### src/rtl/encout_mch_pkg.sv
// -----------------------------------------------------------------------------
// encout_mch_pkg
// Shared definitions for the multi-channel quadrature encoder-output generator:
//   - per-channel register byte offsets and their word indices
//   - CTL / STAT bit positions
//   - channel FSM state enum
//   - quadrature phase sequencing helper
// Optional feature macro used by the design: ENCOUT_MCH_ELC_EN (event-link start).
// -----------------------------------------------------------------------------
package encout_mch_pkg;

  // Byte offsets inside one channel's 0x20-byte window.
  localparam logic [4:0] REG_CTL    = 5'h00;
  localparam logic [4:0] REG_STAT   = 5'h04;
  localparam logic [4:0] REG_PERIOD = 5'h08;
  localparam logic [4:0] REG_POSMAX = 5'h0C;
  localparam logic [4:0] REG_OUTCNT = 5'h10;
  localparam logic [4:0] REG_POSCNT = 5'h14;

  // Word indices (PADDR[4:2]) used by the decoder and the channel read mux.
  localparam logic [2:0] IDX_CTL    = REG_CTL[4:2];
  localparam logic [2:0] IDX_STAT   = REG_STAT[4:2];
  localparam logic [2:0] IDX_PERIOD = REG_PERIOD[4:2];
  localparam logic [2:0] IDX_POSMAX = REG_POSMAX[4:2];
  localparam logic [2:0] IDX_OUTCNT = REG_OUTCNT[4:2];
  localparam logic [2:0] IDX_POSCNT = REG_POSCNT[4:2];

  // CTL bits
  localparam int CTL_START = 0;
  localparam int CTL_STOP  = 1;
  localparam int CTL_DIR   = 2;
  localparam int CTL_IE    = 3;
  localparam int CTL_ELCEN = 4;

  // STAT bits
  localparam int STAT_RUN  = 0;
  localparam int STAT_DONE = 1;

  typedef enum logic {
    ST_IDLE = 1'b0,
    ST_RUN  = 1'b1
  } ch_state_e;

  // Phase is {A,B}. Forward walks 00->10->11->01->00, reverse walks it backwards.
  function automatic logic [1:0] next_phase(input logic [1:0] ph, input logic rev);
    logic [1:0] r;
    if (!rev) begin
      case (ph)
        2'b00:   r = 2'b10;
        2'b10:   r = 2'b11;
        2'b11:   r = 2'b01;
        default: r = 2'b00;
      endcase
    end else begin
      case (ph)
        2'b00:   r = 2'b01;
        2'b01:   r = 2'b11;
        2'b11:   r = 2'b10;
        default: r = 2'b00;
      endcase
    end
    return r;
  endfunction

endpackage

### src/rtl/encout_mch_ch.sv
// -----------------------------------------------------------------------------
// encout_mch_ch
// One encoder-output channel: register file, IDLE/RUN FSM, period timer,
// remaining-step counter, position counter and quadrature phase.
// Ports:
//   clk_i, rst_ni        clock, asynchronous active-low reset
//   elc_i                event start input (asynchronous; used only when
//                        ENCOUT_MCH_ELC_EN is defined)
//   wr_en_i              qualified, error-free write to this channel
//   off_i                register word index (read and write)
//   wdata_i              write data (low CW bits)
//   rdata_o              zero-extended read value of register off_i
//   run_o                channel is in RUN
//   irq_o                DONE & IE
//   pouta_o/poutb_o/poutz_o registered quadrature and index outputs
// Macro: ENCOUT_MCH_ELC_EN adds a 2-FF synchroniser + rising-edge detect on
// elc_i and makes CTL.ELCEN writable.
// -----------------------------------------------------------------------------
module encout_mch_ch
  import encout_mch_pkg::*;
#(
  parameter int CW = 16
) (
  input  logic          clk_i,
  input  logic          rst_ni,
  input  logic          elc_i,
  input  logic          wr_en_i,
  input  logic [2:0]    off_i,
  input  logic [CW-1:0] wdata_i,
  output logic [31:0]   rdata_o,
  output logic          run_o,
  output logic          irq_o,
  output logic          pouta_o,
  output logic          poutb_o,
  output logic          poutz_o
);

  ch_state_e     state_q, state_d;
  logic          dir_q, dir_d;
  logic          ie_q, ie_d;
  logic          done_q, done_d;
  logic [CW-1:0] period_q, period_d;
  logic [CW-1:0] posmax_q, posmax_d;
  logic [CW-1:0] outcnt_q, outcnt_d;
  logic [CW-1:0] poscnt_q, poscnt_d;
  logic [CW-1:0] per_act_q, per_act_d;   // period in force for the current step
  logic [CW-1:0] per_cnt_q, per_cnt_d;
  logic [CW-1:0] rem_q, rem_d;           // steps left; 0 = continuous
  logic [1:0]    phase_q, phase_d;
  logic          z_q, z_d;

  logic wr_ctl, wr_stat, wr_period, wr_posmax, wr_outcnt, wr_poscnt;
  logic start_req, stop_req, running, step, last_step;
  logic elcen, elc_start;

`ifdef ENCOUT_MCH_ELC_EN
  // [0],[1] synchroniser stages, [2] previous synchronised value for edge detect
  logic [2:0] elc_sync_q;
  logic       elcen_q, elcen_d;

  always_comb begin
    elcen_d = elcen_q;
    if (wr_ctl) elcen_d = wdata_i[CTL_ELCEN];
  end

  always_ff @(posedge clk_i or negedge rst_ni) begin
    if (!rst_ni) begin
      elc_sync_q <= '0;
      elcen_q    <= 1'b0;
    end else begin
      elc_sync_q <= {elc_sync_q[1:0], elc_i};
      elcen_q    <= elcen_d;
    end
  end

  assign elcen     = elcen_q;
  assign elc_start = elcen_q & elc_sync_q[1] & ~elc_sync_q[2];
`else
  logic unused_elc;
  assign unused_elc = elc_i;
  assign elcen      = 1'b0;
  assign elc_start  = 1'b0;
`endif

  always_comb begin
    wr_ctl    = wr_en_i && (off_i == IDX_CTL);
    wr_stat   = wr_en_i && (off_i == IDX_STAT);
    wr_period = wr_en_i && (off_i == IDX_PERIOD);
    wr_posmax = wr_en_i && (off_i == IDX_POSMAX);
    wr_outcnt = wr_en_i && (off_i == IDX_OUTCNT);
    wr_poscnt = wr_en_i && (off_i == IDX_POSCNT);

    start_req = (wr_ctl && wdata_i[CTL_START]) || elc_start;
    stop_req  = wr_ctl && wdata_i[CTL_STOP];
    running   = (state_q == ST_RUN);
    step      = running && (per_cnt_q == per_act_q);
    last_step = step && (rem_q == CW'(1));

    state_d   = state_q;
    dir_d     = dir_q;
    ie_d      = ie_q;
    period_d  = period_q;
    posmax_d  = posmax_q;
    outcnt_d  = outcnt_q;
    poscnt_d  = poscnt_q;
    per_act_d = per_act_q;
    per_cnt_d = per_cnt_q;
    rem_d     = rem_q;
    phase_d   = phase_q;

    if (wr_ctl) begin
      dir_d = wdata_i[CTL_DIR];
      ie_d  = wdata_i[CTL_IE];
    end
    if (wr_period) period_d = wdata_i;
    if (wr_posmax) posmax_d = wdata_i;
    if (wr_outcnt) outcnt_d = wdata_i;
    // The decoder already rejects POSCNT writes during RUN; guard locally too.
    if (wr_poscnt && !running) poscnt_d = wdata_i;

    if (!running) begin
      if (start_req && !stop_req) begin
        state_d   = ST_RUN;
        per_cnt_d = '0;
        per_act_d = period_q;
        rem_d     = outcnt_q;
      end
    end else begin
      if (step) begin
        // New PERIOD/POSMAX/DIR values are picked up here, at the step boundary.
        per_cnt_d = '0;
        per_act_d = period_q;
        phase_d   = next_phase(phase_q, dir_q);
        if (!dir_q) poscnt_d = (poscnt_q == posmax_q) ? '0 : poscnt_q + CW'(1);
        else        poscnt_d = (poscnt_q == '0) ? posmax_q : poscnt_q - CW'(1);
        if (rem_q != '0) rem_d = rem_q - CW'(1);
      end else begin
        per_cnt_d = per_cnt_q + CW'(1);
      end
      if (stop_req || last_step) state_d = ST_IDLE;
    end

    // Setting DONE takes priority over a simultaneous write-1-clear.
    done_d = done_q;
    if (wr_stat && wdata_i[STAT_DONE]) done_d = 1'b0;
    if (last_step) done_d = 1'b1;

    z_d = (poscnt_d == '0) && (phase_d == 2'b00);
  end

  always_ff @(posedge clk_i or negedge rst_ni) begin
    if (!rst_ni) begin
      state_q   <= ST_IDLE;
      dir_q     <= 1'b0;
      ie_q      <= 1'b0;
      done_q    <= 1'b0;
      period_q  <= '0;
      posmax_q  <= '0;
      outcnt_q  <= '0;
      poscnt_q  <= '0;
      per_act_q <= '0;
      per_cnt_q <= '0;
      rem_q     <= '0;
      phase_q   <= 2'b00;
      z_q       <= 1'b0;
    end else begin
      state_q   <= state_d;
      dir_q     <= dir_d;
      ie_q      <= ie_d;
      done_q    <= done_d;
      period_q  <= period_d;
      posmax_q  <= posmax_d;
      outcnt_q  <= outcnt_d;
      poscnt_q  <= poscnt_d;
      per_act_q <= per_act_d;
      per_cnt_q <= per_cnt_d;
      rem_q     <= rem_d;
      phase_q   <= phase_d;
      z_q       <= z_d;
    end
  end

  always_comb begin
    rdata_o = '0;
    case (off_i)
      IDX_CTL:    rdata_o = 32'({elcen, ie_q, dir_q, 2'b00});
      IDX_STAT:   rdata_o = 32'({done_q, running});
      IDX_PERIOD: rdata_o = 32'(period_q);
      IDX_POSMAX: rdata_o = 32'(posmax_q);
      IDX_OUTCNT: rdata_o = 32'(outcnt_q);
      IDX_POSCNT: rdata_o = 32'(poscnt_q);
      default:    rdata_o = '0;
    endcase
  end

  assign run_o   = running;
  assign irq_o   = done_q & ie_q;
  assign pouta_o = phase_q[1];
  assign poutb_o = phase_q[0];
  assign poutz_o = z_q;

endmodule

### src/rtl/encout_mch_gen.sv
// -----------------------------------------------------------------------------
// encout_mch_gen
// Multi-channel quadrature encoder-output generator with an APB3 slave.
// Channel c occupies byte window c*0x20; see encout_mch_pkg for offsets.
// Ports:
//   PCLK, PRESETN                   clock, asynchronous active-low reset
//   PADDR/PSEL/PENABLE/PWRITE/PWDATA APB3 request
//   PRDATA/PREADY/PSLVERR           APB3 response (zero wait states)
//   ELC_IN[NCH]                     per-channel event start (asynchronous)
//   POUTA/POUTB/POUTZ[NCH]          registered quadrature and index outputs
//   IRQ                             registered OR of DONE & IE over channels
// Macro: ENCOUT_MCH_ELC_EN enables the ELC_IN start path in each channel.
// -----------------------------------------------------------------------------
module encout_mch_gen
  import encout_mch_pkg::*;
#(
  parameter int NCH = 4,
  parameter int CW  = 16
) (
  input  logic           PCLK,
  input  logic           PRESETN,
  input  logic [31:0]    PADDR,
  input  logic           PSEL,
  input  logic           PENABLE,
  input  logic           PWRITE,
  input  logic [31:0]    PWDATA,
  output logic [31:0]    PRDATA,
  output logic           PREADY,
  output logic           PSLVERR,
  input  logic [NCH-1:0] ELC_IN,
  output logic [NCH-1:0] POUTA,
  output logic [NCH-1:0] POUTB,
  output logic [NCH-1:0] POUTZ,
  output logic           IRQ
);

  logic [31:0]    ch_rdata [NCH];
  logic [NCH-1:0] run_vec;
  logic [NCH-1:0] irq_vec;
  logic [NCH-1:0] ch_wr;

  logic [2:0]  ch_idx;
  logic [2:0]  off_idx;
  logic        ch_in_range, off_ok, poscnt_busy, addr_err, access, wr_ok;
  logic [31:0] rd_sel;
  logic        run_sel;
  logic        irq_q;

  // Byte lanes and unused PWDATA bits carry no information for this block.
  logic unused_bits;
  assign unused_bits = ^{PADDR[1:0], PWDATA};

  assign ch_idx      = PADDR[7:5];
  assign off_idx     = PADDR[4:2];
  // Compare the full upper address so aliases above the last channel error out.
  assign ch_in_range = (PADDR[31:5] < 27'(NCH));
  assign off_ok      = (off_idx <= IDX_POSCNT);

  always_comb begin
    rd_sel  = '0;
    run_sel = 1'b0;
    for (int i = 0; i < NCH; i++) begin
      if (ch_idx == 3'(i)) begin
        rd_sel  = ch_rdata[i];
        run_sel = run_vec[i];
      end
    end
  end

  assign poscnt_busy = PWRITE && (off_idx == IDX_POSCNT) && run_sel;
  assign addr_err    = !ch_in_range || !off_ok || poscnt_busy;
  assign access      = PSEL && PENABLE;
  assign wr_ok       = access && PWRITE && !addr_err;

  assign PREADY  = 1'b1;
  assign PSLVERR = access && addr_err;
  assign PRDATA  = (PSEL && !PWRITE && !addr_err) ? rd_sel : '0;

  for (genvar gi = 0; gi < NCH; gi++) begin : g_ch
    assign ch_wr[gi] = wr_ok && (ch_idx == 3'(gi));

    encout_mch_ch #(
      .CW (CW)
    ) u_ch (
      .clk_i   (PCLK),
      .rst_ni  (PRESETN),
      .elc_i   (ELC_IN[gi]),
      .wr_en_i (ch_wr[gi]),
      .off_i   (off_idx),
      .wdata_i (PWDATA[CW-1:0]),
      .rdata_o (ch_rdata[gi]),
      .run_o   (run_vec[gi]),
      .irq_o   (irq_vec[gi]),
      .pouta_o (POUTA[gi]),
      .poutb_o (POUTB[gi]),
      .poutz_o (POUTZ[gi])
    );
  end

  always_ff @(posedge PCLK or negedge PRESETN) begin
    if (!PRESETN) irq_q <= 1'b0;
    else          irq_q <= |irq_vec;
  end

  assign IRQ = irq_q;

endmodule

### config.mk
export PLATFORM = asap7
export DESIGN_NAME = encout_mch_gen
export DESIGN_NICKNAME = d
export VERILOG_FILES = /design/src/rtl/encout_mch_pkg.sv /design/src/rtl/encout_mch_ch.sv /design/src/rtl/encout_mch_gen.sv
export SDC_FILE = /design/constraint.sdc
export NUM_CORES = 1
export LEC_CHECK = 0
export BUFFER_PORTS_ARGS = -buffer_cell BUFx2_ASAP7_75t_R
export CAP_MARGIN = 15
export CORE_ASPECT_RATIO = 1.25
export CORE_UTILIZATION = 45
export CORNER = TC
export CTS_CLUSTER_DIAMETER = 50
export DETAILED_ROUTE_END_ITERATION = 7
export PLACE_DENSITY = 0.75
export SLEW_MARGIN = 25
export SYNTH_ARGS = -nofsm -noshare
export SYNTH_HDL_FRONTEND = slang
export SYNTH_HIERARCHICAL = 1
export SYNTH_MINIMUM_KEEP_SIZE = 0
export SYNTH_SLANG_ARGS = --single-unit
### constraint.sdc
# times in ps, capacitances in fF
create_clock -name PCLK -period 550 [get_ports PCLK]
set_input_delay 110 -clock PCLK [delete_from_list [all_inputs] [get_ports PCLK]]
set_output_delay 110 -clock PCLK [all_outputs]
set_load 1 [all_outputs]
Yosys cells after proc, flatten, opt, wreduce, memory -nomap -nowiden
Cells that the tools add are included.
Widths: inputs -> output; s select.
Word-level totals
  register bits: 477
  output and inout port bits: 47
  word-level logic and storage cells: 357
Cells by class
  $add $sub $neg: 16
  order comparisons: 2
  equal/unequal tests: 40
  mux-type cells: 117
  bitwise operators: 4
  reductions and logical operators: 125
Operator list (count)
  $mux 16: 64
  $pmux 16 s6: 4
  $mux 32: 5
  $add 16x1->16 const B: 8
  $eq 16x16->1: 8
  $logic_not 16->1: 8
  $sub 16x1->16 const B: 8
  $logic_and 1x1->1: 68
  $eq 16x1->1 const B: 4
  $reduce_bool 16->1: 4
  $pmux 2 s3: 8
  $lt 27x3->1 const B: 1
  $mux 1: 24
  $mux 2: 12
  $eq 2x2->1 const B: 8
  $logic_not 2->1: 8
  $ne 2x2->1 const B: 8
  $reduce_bool 2->1: 8
  $eq 3x2->1 const B: 4
  $logic_not 1->1: 12
  $reduce_and 3->1: 4
  $eq 2x1->1 const B: 4
  $reduce_and 2->1: 4
  $eq 3x1->1 const B: 2
  6 further kinds: 16

Depth between registers and ports, before layout
Gate-level depths: netlist of run 1.
  depth after elaboration: 17
  depth in mapped cells: 17
  depth with buffers taken out: 14

By module
Netlist of run 1, hierarchy kept.
Modules (own cells, without submodules)
  encout_mch_ch: times used 4, cells each 860, area each 116.727 um2, sequential area each 45.111 um2
  encout_mch_gen: times used 1, cells each 162, area each 16.942 um2, sequential area each 0.379 um2

Worst setup path after synthesis of run 1
OpenSTA, ideal clock, no wires.
  kind: in2reg
  start: input port PADDR[13]
  end: register g_ch[0].u_ch.z_q
  library setup time: 22.2 ps
  arrival: 538.9 ps
  required time: 527.8 ps
  path slack: -11.1 ps
  stages on the path: 15
  path buffers: 2
  path through: OR4x1 > OR5x1 > OR4x1 > AO21x1 > NOR2x1 > INVx1 > OR5x1 > BUFx2 > BUFx2 > NOR2x1 > AO21x1 > NAND2x1 > NAND2x1 > AND5x1 > AND4x1
On the way
  longest elaborated chain between the ends: 14
Ends and longest elaborated chain
  start: declaration: line encout_mch_gen.sv:22  | input logic [31:0] PADDR,
  $lt 27x3->1 (*): line encout_mch_gen.sv:56  | assign ch_in_range = (PADDR[31:5] < 27'(NCH));
  $logic_not 1->1 (*): line encout_mch_gen.sv:71  | assign addr_err = !ch_in_range || !off_ok || poscnt_busy;
  $logic_or 1x1->1 (*) (2 in series): line encout_mch_gen.sv:71
  $logic_not 1->1 (*): line encout_mch_gen.sv:73  | assign wr_ok = access && PWRITE && !addr_err;
  $logic_and 1x1->1 (*): line encout_mch_gen.sv:73
  $logic_and 1x1->1 (*): line encout_mch_gen.sv:80  | assign ch_wr[gi] = wr_ok && (ch_idx == 3'(gi));
  named net ch_wr[0]: line encout_mch_gen.sv:40  | logic [NCH-1:0] ch_wr;
  $logic_and 1x1->1 (*): line encout_mch_ch.sv:91  | wr_poscnt = wr_en_i && (off_i == IDX_POSCNT);
  $logic_and 1x1->1 (*): line encout_mch_ch.sv:119  | if (wr_poscnt && !running) poscnt_d = wdata_i;
  $mux 16 (*): line encout_mch_ch.sv:119
  $mux 16: line encout_mch_ch.sv:129  | if (step) begin
  $mux 16 (*): line encout_mch_ch.sv:121  | if (!running) begin
  $logic_not 16->1 (*): line encout_mch_ch.sv:148  | z_d = (poscnt_d == '0) && (phase_d == 2'b00);
  $logic_and 1x1->1 (*): line encout_mch_ch.sv:148
  named net g_ch[0].u_ch.z_d: line encout_mch_ch.sv:50  | logic z_q, z_d;
  end signal: assignment: line encout_mch_ch.sv:179  | z_q <= z_d;
  end: declaration: line encout_mch_ch.sv:50
The timed path passes the listed nets; every way through them passes the cells marked *.
A chain may end at the register's enable or synchronous reset.

==> results of run 1 <==
==> metal layers <==
layer  up-vias  share of wire, %  routed length, um
M7           -              0.13                 16
M6           4             0.040                  5
M5           7               3.3                408
M2       20500                31               3830
M1       13000                 -                  -
M3        2824                53               6500
M4         274                13               1600
==> cells in the mapped netlist (all sizes together), types with 5 or more instances <==
master     instances
TIEHI              5
AO221             88
AOI221            16
OR4               67
DFFASRHQN        477
AO222              8
AND5              24
OA22              12
AND4              81
XNOR2             84
NAND2            156
INV              382
OR5               21
OA21             200
AO32              80
AOI22             20
AND2             120
OAI21            108
AOI211            12
OAI22             76
OR3              102
OA222             12
AND3             100
NOR2             297
AOI21             96
AO22              49
AO21             412
BUF              326
XOR2             120
OR2               32
NOR3               6
==> final cells by class <==
cell class,count,area (um^2),area share [%]
flip-flops and latches,477,181,34.2
inverters,382,16.8,3.19
tie cells,542,23.7,4.49
multi-input cells,2408,260,49.3
clock buffers,32,9.05,1.71
well taps,338,9.86,1.87
repair buffers,273,25.0,4.74
clock inverters,17,2.48,0.469
==> critical path: stages <==
cell,delay [ps]
BUFx2,24
BUFx3,25
BUFx6f,24
AND2x2,66
INVx1,20
OA222x2,37
INVx1,8
AO32x1,36
OA21x2,33
BUFx2,23
==> power by group through the flow <==
stage | sequential, uW | clock (uW) | combinational, uW
2_1_floorplan | 786 | 0 | 82.3
3_3_place_gp | 785 | 0 | 140
3_5_place_dp | 785 | 0 | 141
4_1_cts | 765 | 766 | 141
5_1_grt | 762 | 796 | 151
6_report | 764 | 766 | 145
==> sequential cells by signal (all words and copies together), names as in the netlist <==
| name | cells |
|---|---|
| g_ch.u_ch/run_o | 4 |
| g_ch.u_ch/ie_q | 4 |
| g_ch.u_ch/done_q | 4 |
| g_ch.u_ch/poscnt_q | 64 |
| g_ch.u_ch/per_act_q | 64 |
| g_ch.u_ch/rem_q | 64 |
| g_ch.u_ch/outcnt_q | 64 |
| g_ch.u_ch/period_q | 64 |
| IRQ | 1 |
| g_ch.u_ch/dir_q | 4 |
| g_ch.u_ch/phase_q | 8 |
| g_ch.u_ch/per_cnt_q | 64 |
| g_ch.u_ch/posmax_q | 64 |
| g_ch.u_ch/poutz_o | 4 |
==> how the worst max path moves through the flow <==
stage                    from              endpoint  slack, ps  depth (start not counted)
finish               PADDR[3]             PRDATA[0]        -14                         10
global route         PADDR[3]             PRDATA[9]        -13                         10
CTS                  PADDR[4]             PRDATA[0]          3                         11
detailed placement  PADDR[13]  g_ch[2].u_ch/poutz_o        -50                         14
global placement    PADDR[13]  g_ch[2].u_ch/poutz_o        -50                         15
floorplan           PADDR[13]  g_ch[0].u_ch/poutz_o          3                         15
==> cell usage in the layout, fill, tap and decap left out, types with 5 or more instances in the layout <==
master,synthesis,final
INVx1,382,376
AO221x1,88,88
TIEHIx1,5,478
OR3x2,8,8
NAND2x1,156,156
OAI21x1,108,108
NOR2x1,297,296
AOI21x1,96,96
AOI211x1,12,12
TIELOx1,4,64
XNOR2x2,84,84
INVx6,0,6
BUFx6f,15,38
AO22x1,45,45
AND5x1,24,24
OR3x1,94,94
AO21x1,412,411
AOI221x1,16,16
OR4x1,67,67
XOR2x2,120,120
OR2x2,32,32
OR5x1,21,21
AOI22x1,20,20
OA22x2,12,12
AND4x1,81,81
BUFx3,48,155
OAI22x1,76,76
AO222x2,8,8
AND2x2,120,120
AND3x1,100,100
OA21x2,200,200
DFFASRHQNx1,477,477
BUFx16f,0,24
OA222x2,12,12
NOR3x1,5,5
INVx3,0,5
BUFx8,0,6
BUFx2,259,80
AO32x1,80,80
==> metrics by stage <==
| step | utilization [%] | setup TNS [ps] | hold slack, ps | area (um^2) |
|---|---|---|---|---|
| after floorplan | - | 0 | 56.6 | 507 |
| after global placement | 48.4 | -1393 | 58.8 | 516 |
| after detailed placement | 48.4 | -1744 | 59.1 | 516 |
| after CTS | 49.5 | 0 | 4.85 | 528 |
| after global routing | 49.5 | -134 | 4.73 | 528 |
| final | 49.5 | -122 | 9.23 | 528 |
==> timing repair <==
action                     CTS  global route
hold buffers                 0             0
pin swaps                    0             1
setup buffers                0             1
setup endpoints to repair   16            16
resized for setup            3            11
==> cells by family (layout without fill, tap and decap cells) <==
group	Yosys count	in the layout	share of synthesized area, %
compound gates	1194	1194	27.8
xor+xnor	204	204	6.76
buf+inv	708	704	8.77
flops	477	477	37.4
other cells	9	542	0.0814
simple gates	1010	1010	19.2
==> results.sh, run 1 <==
export IMPL_outcome="finished, violations left"
export IMPL_violations="setup timing"
export IMPL_remaining_drc_errors=0
export IMPL_ff2ff_setup_slack_ps=36
export IMPL_clk_pin_slew_worst_paths_ps=17
export IMPL_syn_area_per_cell_um2=0.134
export IMPL_clockBufferDepth=3
export IMPL_cp_required_ps=440
export IMPL_antenna_cells=0
export IMPL_regToRegStartpoint="g_ch[2].u_ch/run_o"
export IMPL_grt_usage_pct=11.9
export IMPL_grt_use_m3_pct=26.1
export IMPL_yosysUniqueCellTypes=41
export IMPL_ys_ff_latch=477
export IMPL_p_clk_share_pct=45.7
export IMPL_switching_share_pct=30.0
export IMPL_p_switching_uw=503
export IMPL_synth_top_area_share_pct=37.4
export IMPL_finalHoldViolations=0
export IMPL_synth_cells=3602
export IMPL_placed_cells=4419
export IMPL_wl_per_cell_um=2.77
export IMPL_dp_slack_ps=-49.7
export IMPL_coreArea_mm2=0.00107
export IMPL_yosysWarningCount=36
export IMPL_grt_busiest_layer="M2"
export IMPL_cts_htree_levels=1
export IMPL_cts_num_sinks=477
export IMPL_period_needed_ps=564
export IMPL_wirelength_um=12400
export IMPL_setup_violations=15
export IMPL_comb_power_share_pct=8.6
export IMPL_ant_nets=0
export IMPL_grt_pass1_vias=31200
export IMPL_grt_max_degree=87
export IMPL_syn_cell_area_um2=484
export IMPL_vias_per_cell=8.20
export IMPL_drtPass1Iterations=5
export IMPL_synth_area_leaders="DFFASRHQNx1 37%, AO21x1 7.4%, NOR2x1 5.4%"
export IMPL_port_buffers=80
export IMPL_timing_slew_headroom_pct=26.4
export IMPL_fin_crit_sh_pct=103
export IMPL_leakage_uw=0.474
export IMPL_tightest_slew_ps=236
export IMPL_synth_largest_area_cell="DFFASRHQNx1"
export IMPL_clock_skew_ps=11.9
export IMPL_use_m2_pct=27.0
export IMPL_num_vias=36600
export IMPL_worstSkewPairLatency_ps=106
export IMPL_drive_above_1_share_pct=22.7
export IMPL_r2r_end="g_ch[3].u_ch/poutz_o"
export IMPL_holdCritPathClass="input port to async pin"
export IMPL_clockRootBuffer="BUFx8"
export IMPL_gp_congestion=0.642
export IMPL_slew_violations=0
export IMPL_grt_pass1_wl_um=18100
export IMPL_grt_overflow_total=0
export IMPL_drt_initial_drc_count=1178
export IMPL_internal_power_uw=1170
export IMPL_grtUsagem4_pct=2.07
export IMPL_irDropWorstVdd_mv=2.53
export IMPL_cts_tree="built"
export IMPL_synth_seq_area_share_pct=37.4
export IMPL_r2r_cells=15
export IMPL_initial_core_util_pct=45.4
export IMPL_io_pins=120
export IMPL_path_max_fanout=52
export IMPL_dieArea_mm2=0.00121
export IMPL_die_w_um=31.3
export IMPL_final_cells=4469
export IMPL_arrival_ps=454
export IMPL_async_flop_share_pct=100
export IMPL_max_cap_violations=0
export IMPL_yosys_most_used_dff="DFFASRHQNx1"
export IMPL_hpwl_um=9060
export IMPL_nFillCells=5382
export IMPL_cts_buffers=27
export IMPL_dieHeight_um=38.7
export IMPL_setup_slack_ps=-14.4
export IMPL_fmax_ghz=1.77
export IMPL_layout_nets=4184
export IMPL_cp_end_kind="primary output"
export IMPL_rows=135
export IMPL_finalPower_uw=1670
export IMPL_seq_power_share_pct=45.6
export IMPL_critPathKind="input port to primary output"
export IMPL_startpoint_type="input port"
export IMPL_area_delta_synth_final_pct=9.14
export IMPL_p_per_area_mw_per_mm2=3170
Note: power is estimated with default switching activity, not from simulation.
==> inputs of run 2 (changes only) <==
Settings changed: CELL_PAD_IN_SITES_DETAIL_PLACEMENT set to 2, CELL_PAD_IN_SITES_GLOBAL_PLACEMENT set to 2, CORE_UTILIZATION 45 to 43, PLACE_DENSITY 0.75 to 0.93.
Clock period 550 ps to 620 ps, I/O delays scaled along.
==> results.sh, run 2 (synthesized netlist as in run 1, its figures left out) <==
export IMPL_vias_per_cell=8.47
export IMPL_grt_pass1_vias=34500
export IMPL_final_area_um2=524
export IMPL_rsz0062_at_grt="no"
export IMPL_setup_violations=0
export IMPL_worstSkewPairLatency_ps=106
export IMPL_grt_usage_pct=13.3
export IMPL_port_buffers=80
export IMPL_drtPass1Iterations=4
export IMPL_cp_required_ps=496
export IMPL_finalHoldViolations=0
export IMPL_drive_above_1_share_pct=21.4
export IMPL_clk_pin_slew_worst_paths_ps=17
export IMPL_num_vias=37500
export IMPL_r2r_cells=15
export IMPL_arrival_ps=493
export IMPL_layout_nets=4127
export IMPL_multi_input_area_um2=260
export IMPL_nFillCells=7094
export IMPL_coreArea_mm2=0.00112
export IMPL_outcome="completed"
export IMPL_finalPower_uw=1520
export IMPL_cts_tree="built"
export IMPL_hpwl_um=10500
export IMPL_dieArea_mm2=0.00126
export IMPL_startpoint_type="input port"
export IMPL_place_area_um2=511
export IMPL_final_cell_mix="478 x TIEHIx1, 477 x DFFASRHQNx1, 412 x AO21x1"
export IMPL_grt_max_degree=71
export IMPL_timing_slew_headroom_pct=22.4
export IMPL_ff_latch_area_um2=181
export IMPL_cp_end_kind="primary output"
export IMPL_wirelength_um=14600
export IMPL_cts_hold_fix_buffers=0
export IMPL_wl_per_cell_um=3.29
export IMPL_final_common_cell="TIEHIx1"
export IMPL_critPathKind="input port to primary output"
export IMPL_fin_crit_sh_pct=99.5
export IMPL_tightest_slew_ps=248
export IMPL_clock_skew_ps=13.6
export IMPL_cts_htree_levels=1
export IMPL_rows=138
export IMPL_cts_num_sinks=477
export IMPL_die_w_um=32.0
export IMPL_ant_nets=0
export IMPL_initial_core_util_pct=43.3
export IMPL_fmax_ghz=1.62
export IMPL_dieHeight_um=39.5
export IMPL_drt_initial_drc_count=1126
export IMPL_irDropWorstVdd_mv=2.31
export IMPL_max_cap_violations=0
export IMPL_grt_pass1_wl_um=21100
export IMPL_clockRootBuffer="BUFx8"
export IMPL_period_needed_ps=617
export IMPL_ctsResizeCount=0
export IMPL_cts_setup_buffers=0
export IMPL_area_delta_synth_final_pct=8.29
export IMPL_leakage_uw=0.465
export IMPL_holdWs_ps=27.0
export IMPL_gp_congestion=0.605
export IMPL_grt_overflow_total=0
export IMPL_antenna_cells=0
export IMPL_cts_buffers=29
export IMPL_remaining_drc_errors=0
export IMPL_slew_violations=0
export IMPL_p_per_area_mw_per_mm2=2900
export IMPL_ff2ff_setup_slack_ps=83
export IMPL_path_max_fanout=52
export IMPL_holdCritPathClass="input port to async pin"
export IMPL_io_pins=120
export IMPL_clockBufferDepth=3
-- run 2: cell types whose count changed in the layout (fill, tap and decap cells not counted), moves of 4 or more --
cell,before,now
BUFx3,155,99
INVx2,4,0
BUFx16f,24,30
INVx1,376,382
BUFx6f,38,29
INVx6,6,1
-- run 2: final cells by class --
type	count	area share (%)
multi-input combinational	2408	49.7
tap	346	1.93
tie	542	4.52
sequential	477	34.5
timing repair buffer	214	3.92
inverter	382	3.19
clock buffer	36	1.90
clock inverter	17	0.370
-- run 2: metrics by stage --
| step | setup TNS [ps] | instances | setup WS [ps] | util, % |
|---|---|---|---|---|
| 2_1_floorplan | 0 | 4135 | 44.9 | - |
| 3_3_place_gp | -21.5 | 4365 | -13.1 | 45.7 |
| 3_5_place_dp | -44.3 | 4365 | -15.7 | 45.7 |
| 4_1_cts | 0 | 4418 | 32.0 | 46.8 |
| 5_1_grt | 0 | 4422 | 9.47 | 46.9 |
| 6_report | 0 | 4422 | 3.24 | 46.9 |
-- run 2: per-layer routing --
layer	track usage (%)	vias up	routed length [um]
M7	0	-	0
M3	30.7	2369	8000
M2	28.2	21900	4610
M1	-	12900	-
M6	0	0	8
M4	2.23	259	1480
M5	3.05	4	467
-- run 2: final timing paths --
kind,from,to
worst max-delay path,PADDR[3],PRDATA[14]
worst min-delay path,PRESETN,g_ch[1].u_ch/rem_q[9]
worst max register to register,g_ch[2].u_ch/run_o,g_ch[0].u_ch/poutz_o
worst min register to register,g_ch[0].u_ch/per_act_q[0],g_ch[0].u_ch/per_act_q[0]
max in group asynchronous,PRESETN,g_ch[2].u_ch/rem_q[4]
min in group PCLK,g_ch[0].u_ch/per_act_q[0],g_ch[0].u_ch/per_act_q[0]
-- run 2: where the power goes --
part | total, uW | switching [uW] | internal, uW
Sequential | 678 | 0.00117 | 678
Combinational | 132 | 97.1 | 34.2
Clock | 710 | 357 | 353
Total | 1520 | 454 | 1060
-- run 2: worst max-delay path, cell delays in order --
cell and delay (ps):
BUFx2 23, BUFx3 25, BUFx6f 25, INVx1 47
OR3x1 27, BUFx6f 26, OAI22x1 16, AO221x1 39
AO32x1 44, OA21x2 31, BUFx2 21
==> inputs of run 3 (changes only) <==
Settings changed: PLACE_DENSITY 0.93 to 0.92, SYNTH_HIERARCHICAL 1 to unset, SYNTH_MINIMUM_KEEP_SIZE 0 to unset.
==> results.sh, run 3 <==
export IMPL_cp_endpoint="PRDATA[13]"
export IMPL_dp_slack_ps=28.4
export IMPL_setup_tns_ps=0
export IMPL_io_pins=120
export IMPL_yosys_most_used_dff="DFFASRHQNx1"
export IMPL_clockRootBuffer="BUFx8"
export IMPL_final_common_cell="TIEHIx1"
export IMPL_startpoint_type="input port"
export IMPL_path_depth=10
export IMPL_crit_path_max_incr_delay_ps=38
export IMPL_regToRegStartpoint="g_ch[1].u_ch.per_cnt_q[5]"
export IMPL_setup_violations=0
export IMPL_grt_usage_pct=13.2
export IMPL_yosysUniqueCellTypes=42
export IMPL_cts_buffers=27
export IMPL_remaining_drc_errors=0
export IMPL_synth_seq_area_share_pct=39.1
export IMPL_crit_chain="BUFx2 -> INVx1 -> OR3x1 -> BUFx6f -> BUFx6f -> OA22x2 -> AO21x1 -> AND4x1 -> NOR2x1 -> BUFx2"
export IMPL_num_vias=34800
export IMPL_synth_most_common_cell="DFFASRHQNx1"
export IMPL_wirelength_um=13600
export IMPL_p_per_area_mw_per_mm2=3060
export IMPL_crit_buf_inv=5
export IMPL_die_w_um=31.3
export IMPL_grt_overflow_total=0
export IMPL_p_switching_uw=429
export IMPL_setup_slack_ps=36.2
export IMPL_grt_max_degree=108
export IMPL_area_delta_synth_final_pct=7.88
export IMPL_internal_power_uw=1100
export IMPL_async_flop_share_pct=100
export IMPL_cts_tree="built"
export IMPL_startpoint="PADDR[4]"
export IMPL_synth_largest_area_cell="DFFASRHQNx1"
export IMPL_layout_nets=3815
export IMPL_seq_power_share_pct=45.8
export IMPL_vias_per_cell=8.50
export IMPL_cts_num_sinks=477
export IMPL_path_delay_family="buffers and inverters"
export IMPL_timing_slew_headroom_pct=23.3
export IMPL_holdWs_ps=15.5
export IMPL_ff2ff_setup_slack_ps=97
export IMPL_worstSkewPairLatency_ps=108
export IMPL_synth_area_leaders="DFFASRHQNx1 39%, AO21x1 6.3%, OA21x2 4.9%"
export IMPL_fin_crit_sh_pct=94.2
export IMPL_p_clk_share_pct=46.6
export IMPL_dieHeight_um=38.7
export IMPL_comb_power_share_pct=7.6
export IMPL_syn_cell_area_um2=463
export IMPL_grt_pass1_vias=32200
export IMPL_holdCritPathClass="input port to async pin"
export IMPL_wl_per_cell_um=3.32
export IMPL_ctsResizeCount=0
export IMPL_leakage_uw=0.448
export IMPL_drt_initial_drc_count=987
export IMPL_final_cell_mix="478 x TIEHIx1, 477 x DFFASRHQNx1, 333 x AO21x1"
export IMPL_ant_nets=0
export IMPL_max_cap_violations=0
export IMPL_outcome="completed"
export IMPL_path_max_fanout=37
export IMPL_switching_share_pct=28.0
export IMPL_finalHoldViolations=0
export IMPL_gp_congestion=0.620
export IMPL_ff_latch_area_um2=181
export IMPL_cp_end_kind="primary output"
export IMPL_initial_core_util_pct=43.3
export IMPL_fmax_ghz=1.71
export IMPL_grt_pass1_wl_um=19900
export IMPL_cts_setup_buffers=0
export IMPL_place_area_um2=488
export IMPL_clockBufferDepth=3
export IMPL_rows=135
export IMPL_final_area_um2=499
export IMPL_ys_top_cells_by_count="477 x DFFASRHQNx1, 333 x AO21x1, 290 x BUFx2"
export IMPL_syn_area_per_cell_um2=0.139
export IMPL_drive_above_1_share_pct=26.3
export IMPL_slew_violations=0
export IMPL_port_buffers=80
export IMPL_hpwl_um=10100
export IMPL_synth_top_area_share_pct=39.1
export IMPL_arrival_ps=460
export IMPL_clock_skew_ps=13.5
export IMPL_r2r_cells=9
export IMPL_irDropWorstVdd_mv=2.54
export IMPL_cts_htree_levels=1
export IMPL_ys_ff_latch=477
export IMPL_synth_cells=3338
export IMPL_antenna_cells=0
export IMPL_slowest_stage="BUFx6f"
export IMPL_clk_pin_slew_worst_paths_ps=18
export IMPL_dieArea_mm2=0.00121
export IMPL_cp_required_ps=496
export IMPL_critPathKind="input port to primary output"
export IMPL_tightest_slew_ps=245
export IMPL_nFillCells=6688
export IMPL_coreArea_mm2=0.00107
export IMPL_yosysWarningCount=1
export IMPL_multi_input_area_um2=249
export IMPL_cts_hold_fix_buffers=0
export IMPL_r2r_end="g_ch[1].u_ch.poutz_o"
export IMPL_drtPass1Iterations=5
export IMPL_period_needed_ps=584
export IMPL_rsz0062_at_grt="no"
run 3: area by class of cell:
type | count | share of cell area (%)
clock buffer | 41 | 2.14
tap | 338 | 1.97
tie | 494 | 4.33
timing repair buffer | 184 | 3.16
sequential | 477 | 36.2
multi-input combinational | 2308 | 49.8
inverter | 250 | 2.19
clock inverter | 8 | 0.163
run 3: metal layers:
metal	global-route usage [%]	up-vias	routed length [um]	part of all wire, %
M1	-	12000	-	-
M2	28.9	20500	4470	33
M3	30.5	2090	7470	55
M4	2.02	182	1360	10
M5	2.18	2	318	2.3
M6	0	0	0	0
M7	0	-	0	0
run 3: metrics by stage:
step | cells | util [%] | total power [uW]
2_1_floorplan | 3830 | - | 792
3_3_place_gp | 4051 | 45.7 | 833
3_5_place_dp | 4051 | 45.7 | 833
4_1_cts | 4100 | 46.7 | 1530
5_1_grt | 4100 | 46.7 | 1560
6_report | 4100 | 46.7 | 1530
run 3: logic make-up (layout without fill, tap and decap cells):
| kind of cell | after synthesis | after routing | share of synthesized area [%] |
|---|---|---|---|
| other | 2 | 494 | 0.0189 |
| and+or+nand+nor | 986 | 986 | 19.5 |
| xor gates and xnor gates | 186 | 186 | 6.44 |
| DFF | 477 | 477 | 39.1 |
| buffers and inverters | 551 | 483 | 7.16 |
| AOI/OAI and AO/OA | 1136 | 1136 | 27.8 |
run 3: worst register-to-register path: stages, from the launching register on:
cell	delay, ps
DFFASRHQNx1	77
XNOR2x2	37
AND4x1	33
AND4x1	34
AND5x1	83
AND2x2	68
AO211x2	46
AND5x1	43
AND4x1	37
AND5x1	44
run 3: worst min path at each step:
stage / start / end / slack [ps]
4_1_cts: PRESETN / g_ch[3].u_ch.rem_q[14] / 22
2_1_floorplan: g_ch[2].u_ch.rem_q[15] / g_ch[2].u_ch.rem_q[15] / 57
3_3_place_gp: g_ch[3].u_ch.rem_q[9] / g_ch[3].u_ch.rem_q[9] / 59
3_5_place_dp: g_ch[2].u_ch.rem_q[15] / g_ch[2].u_ch.rem_q[15] / 60
6_report: PRESETN / g_ch[3].u_ch.rem_q[14] / 16
5_1_grt: PRESETN / g_ch[3].u_ch.rem_q[14] / 14
run 3: power groups by stage:
| stage | logic, uW | clock network (uW) | registers, uW |
|---|---|---|---|
| after global placement | 113 | 0 | 720 |
| final | 117 | 713 | 701 |
| after global routing | 122 | 739 | 700 |
| after detailed placement | 113 | 0 | 720 |
| after floorplan | 71.4 | 0 | 720 |
| after CTS | 113 | 713 | 702 |
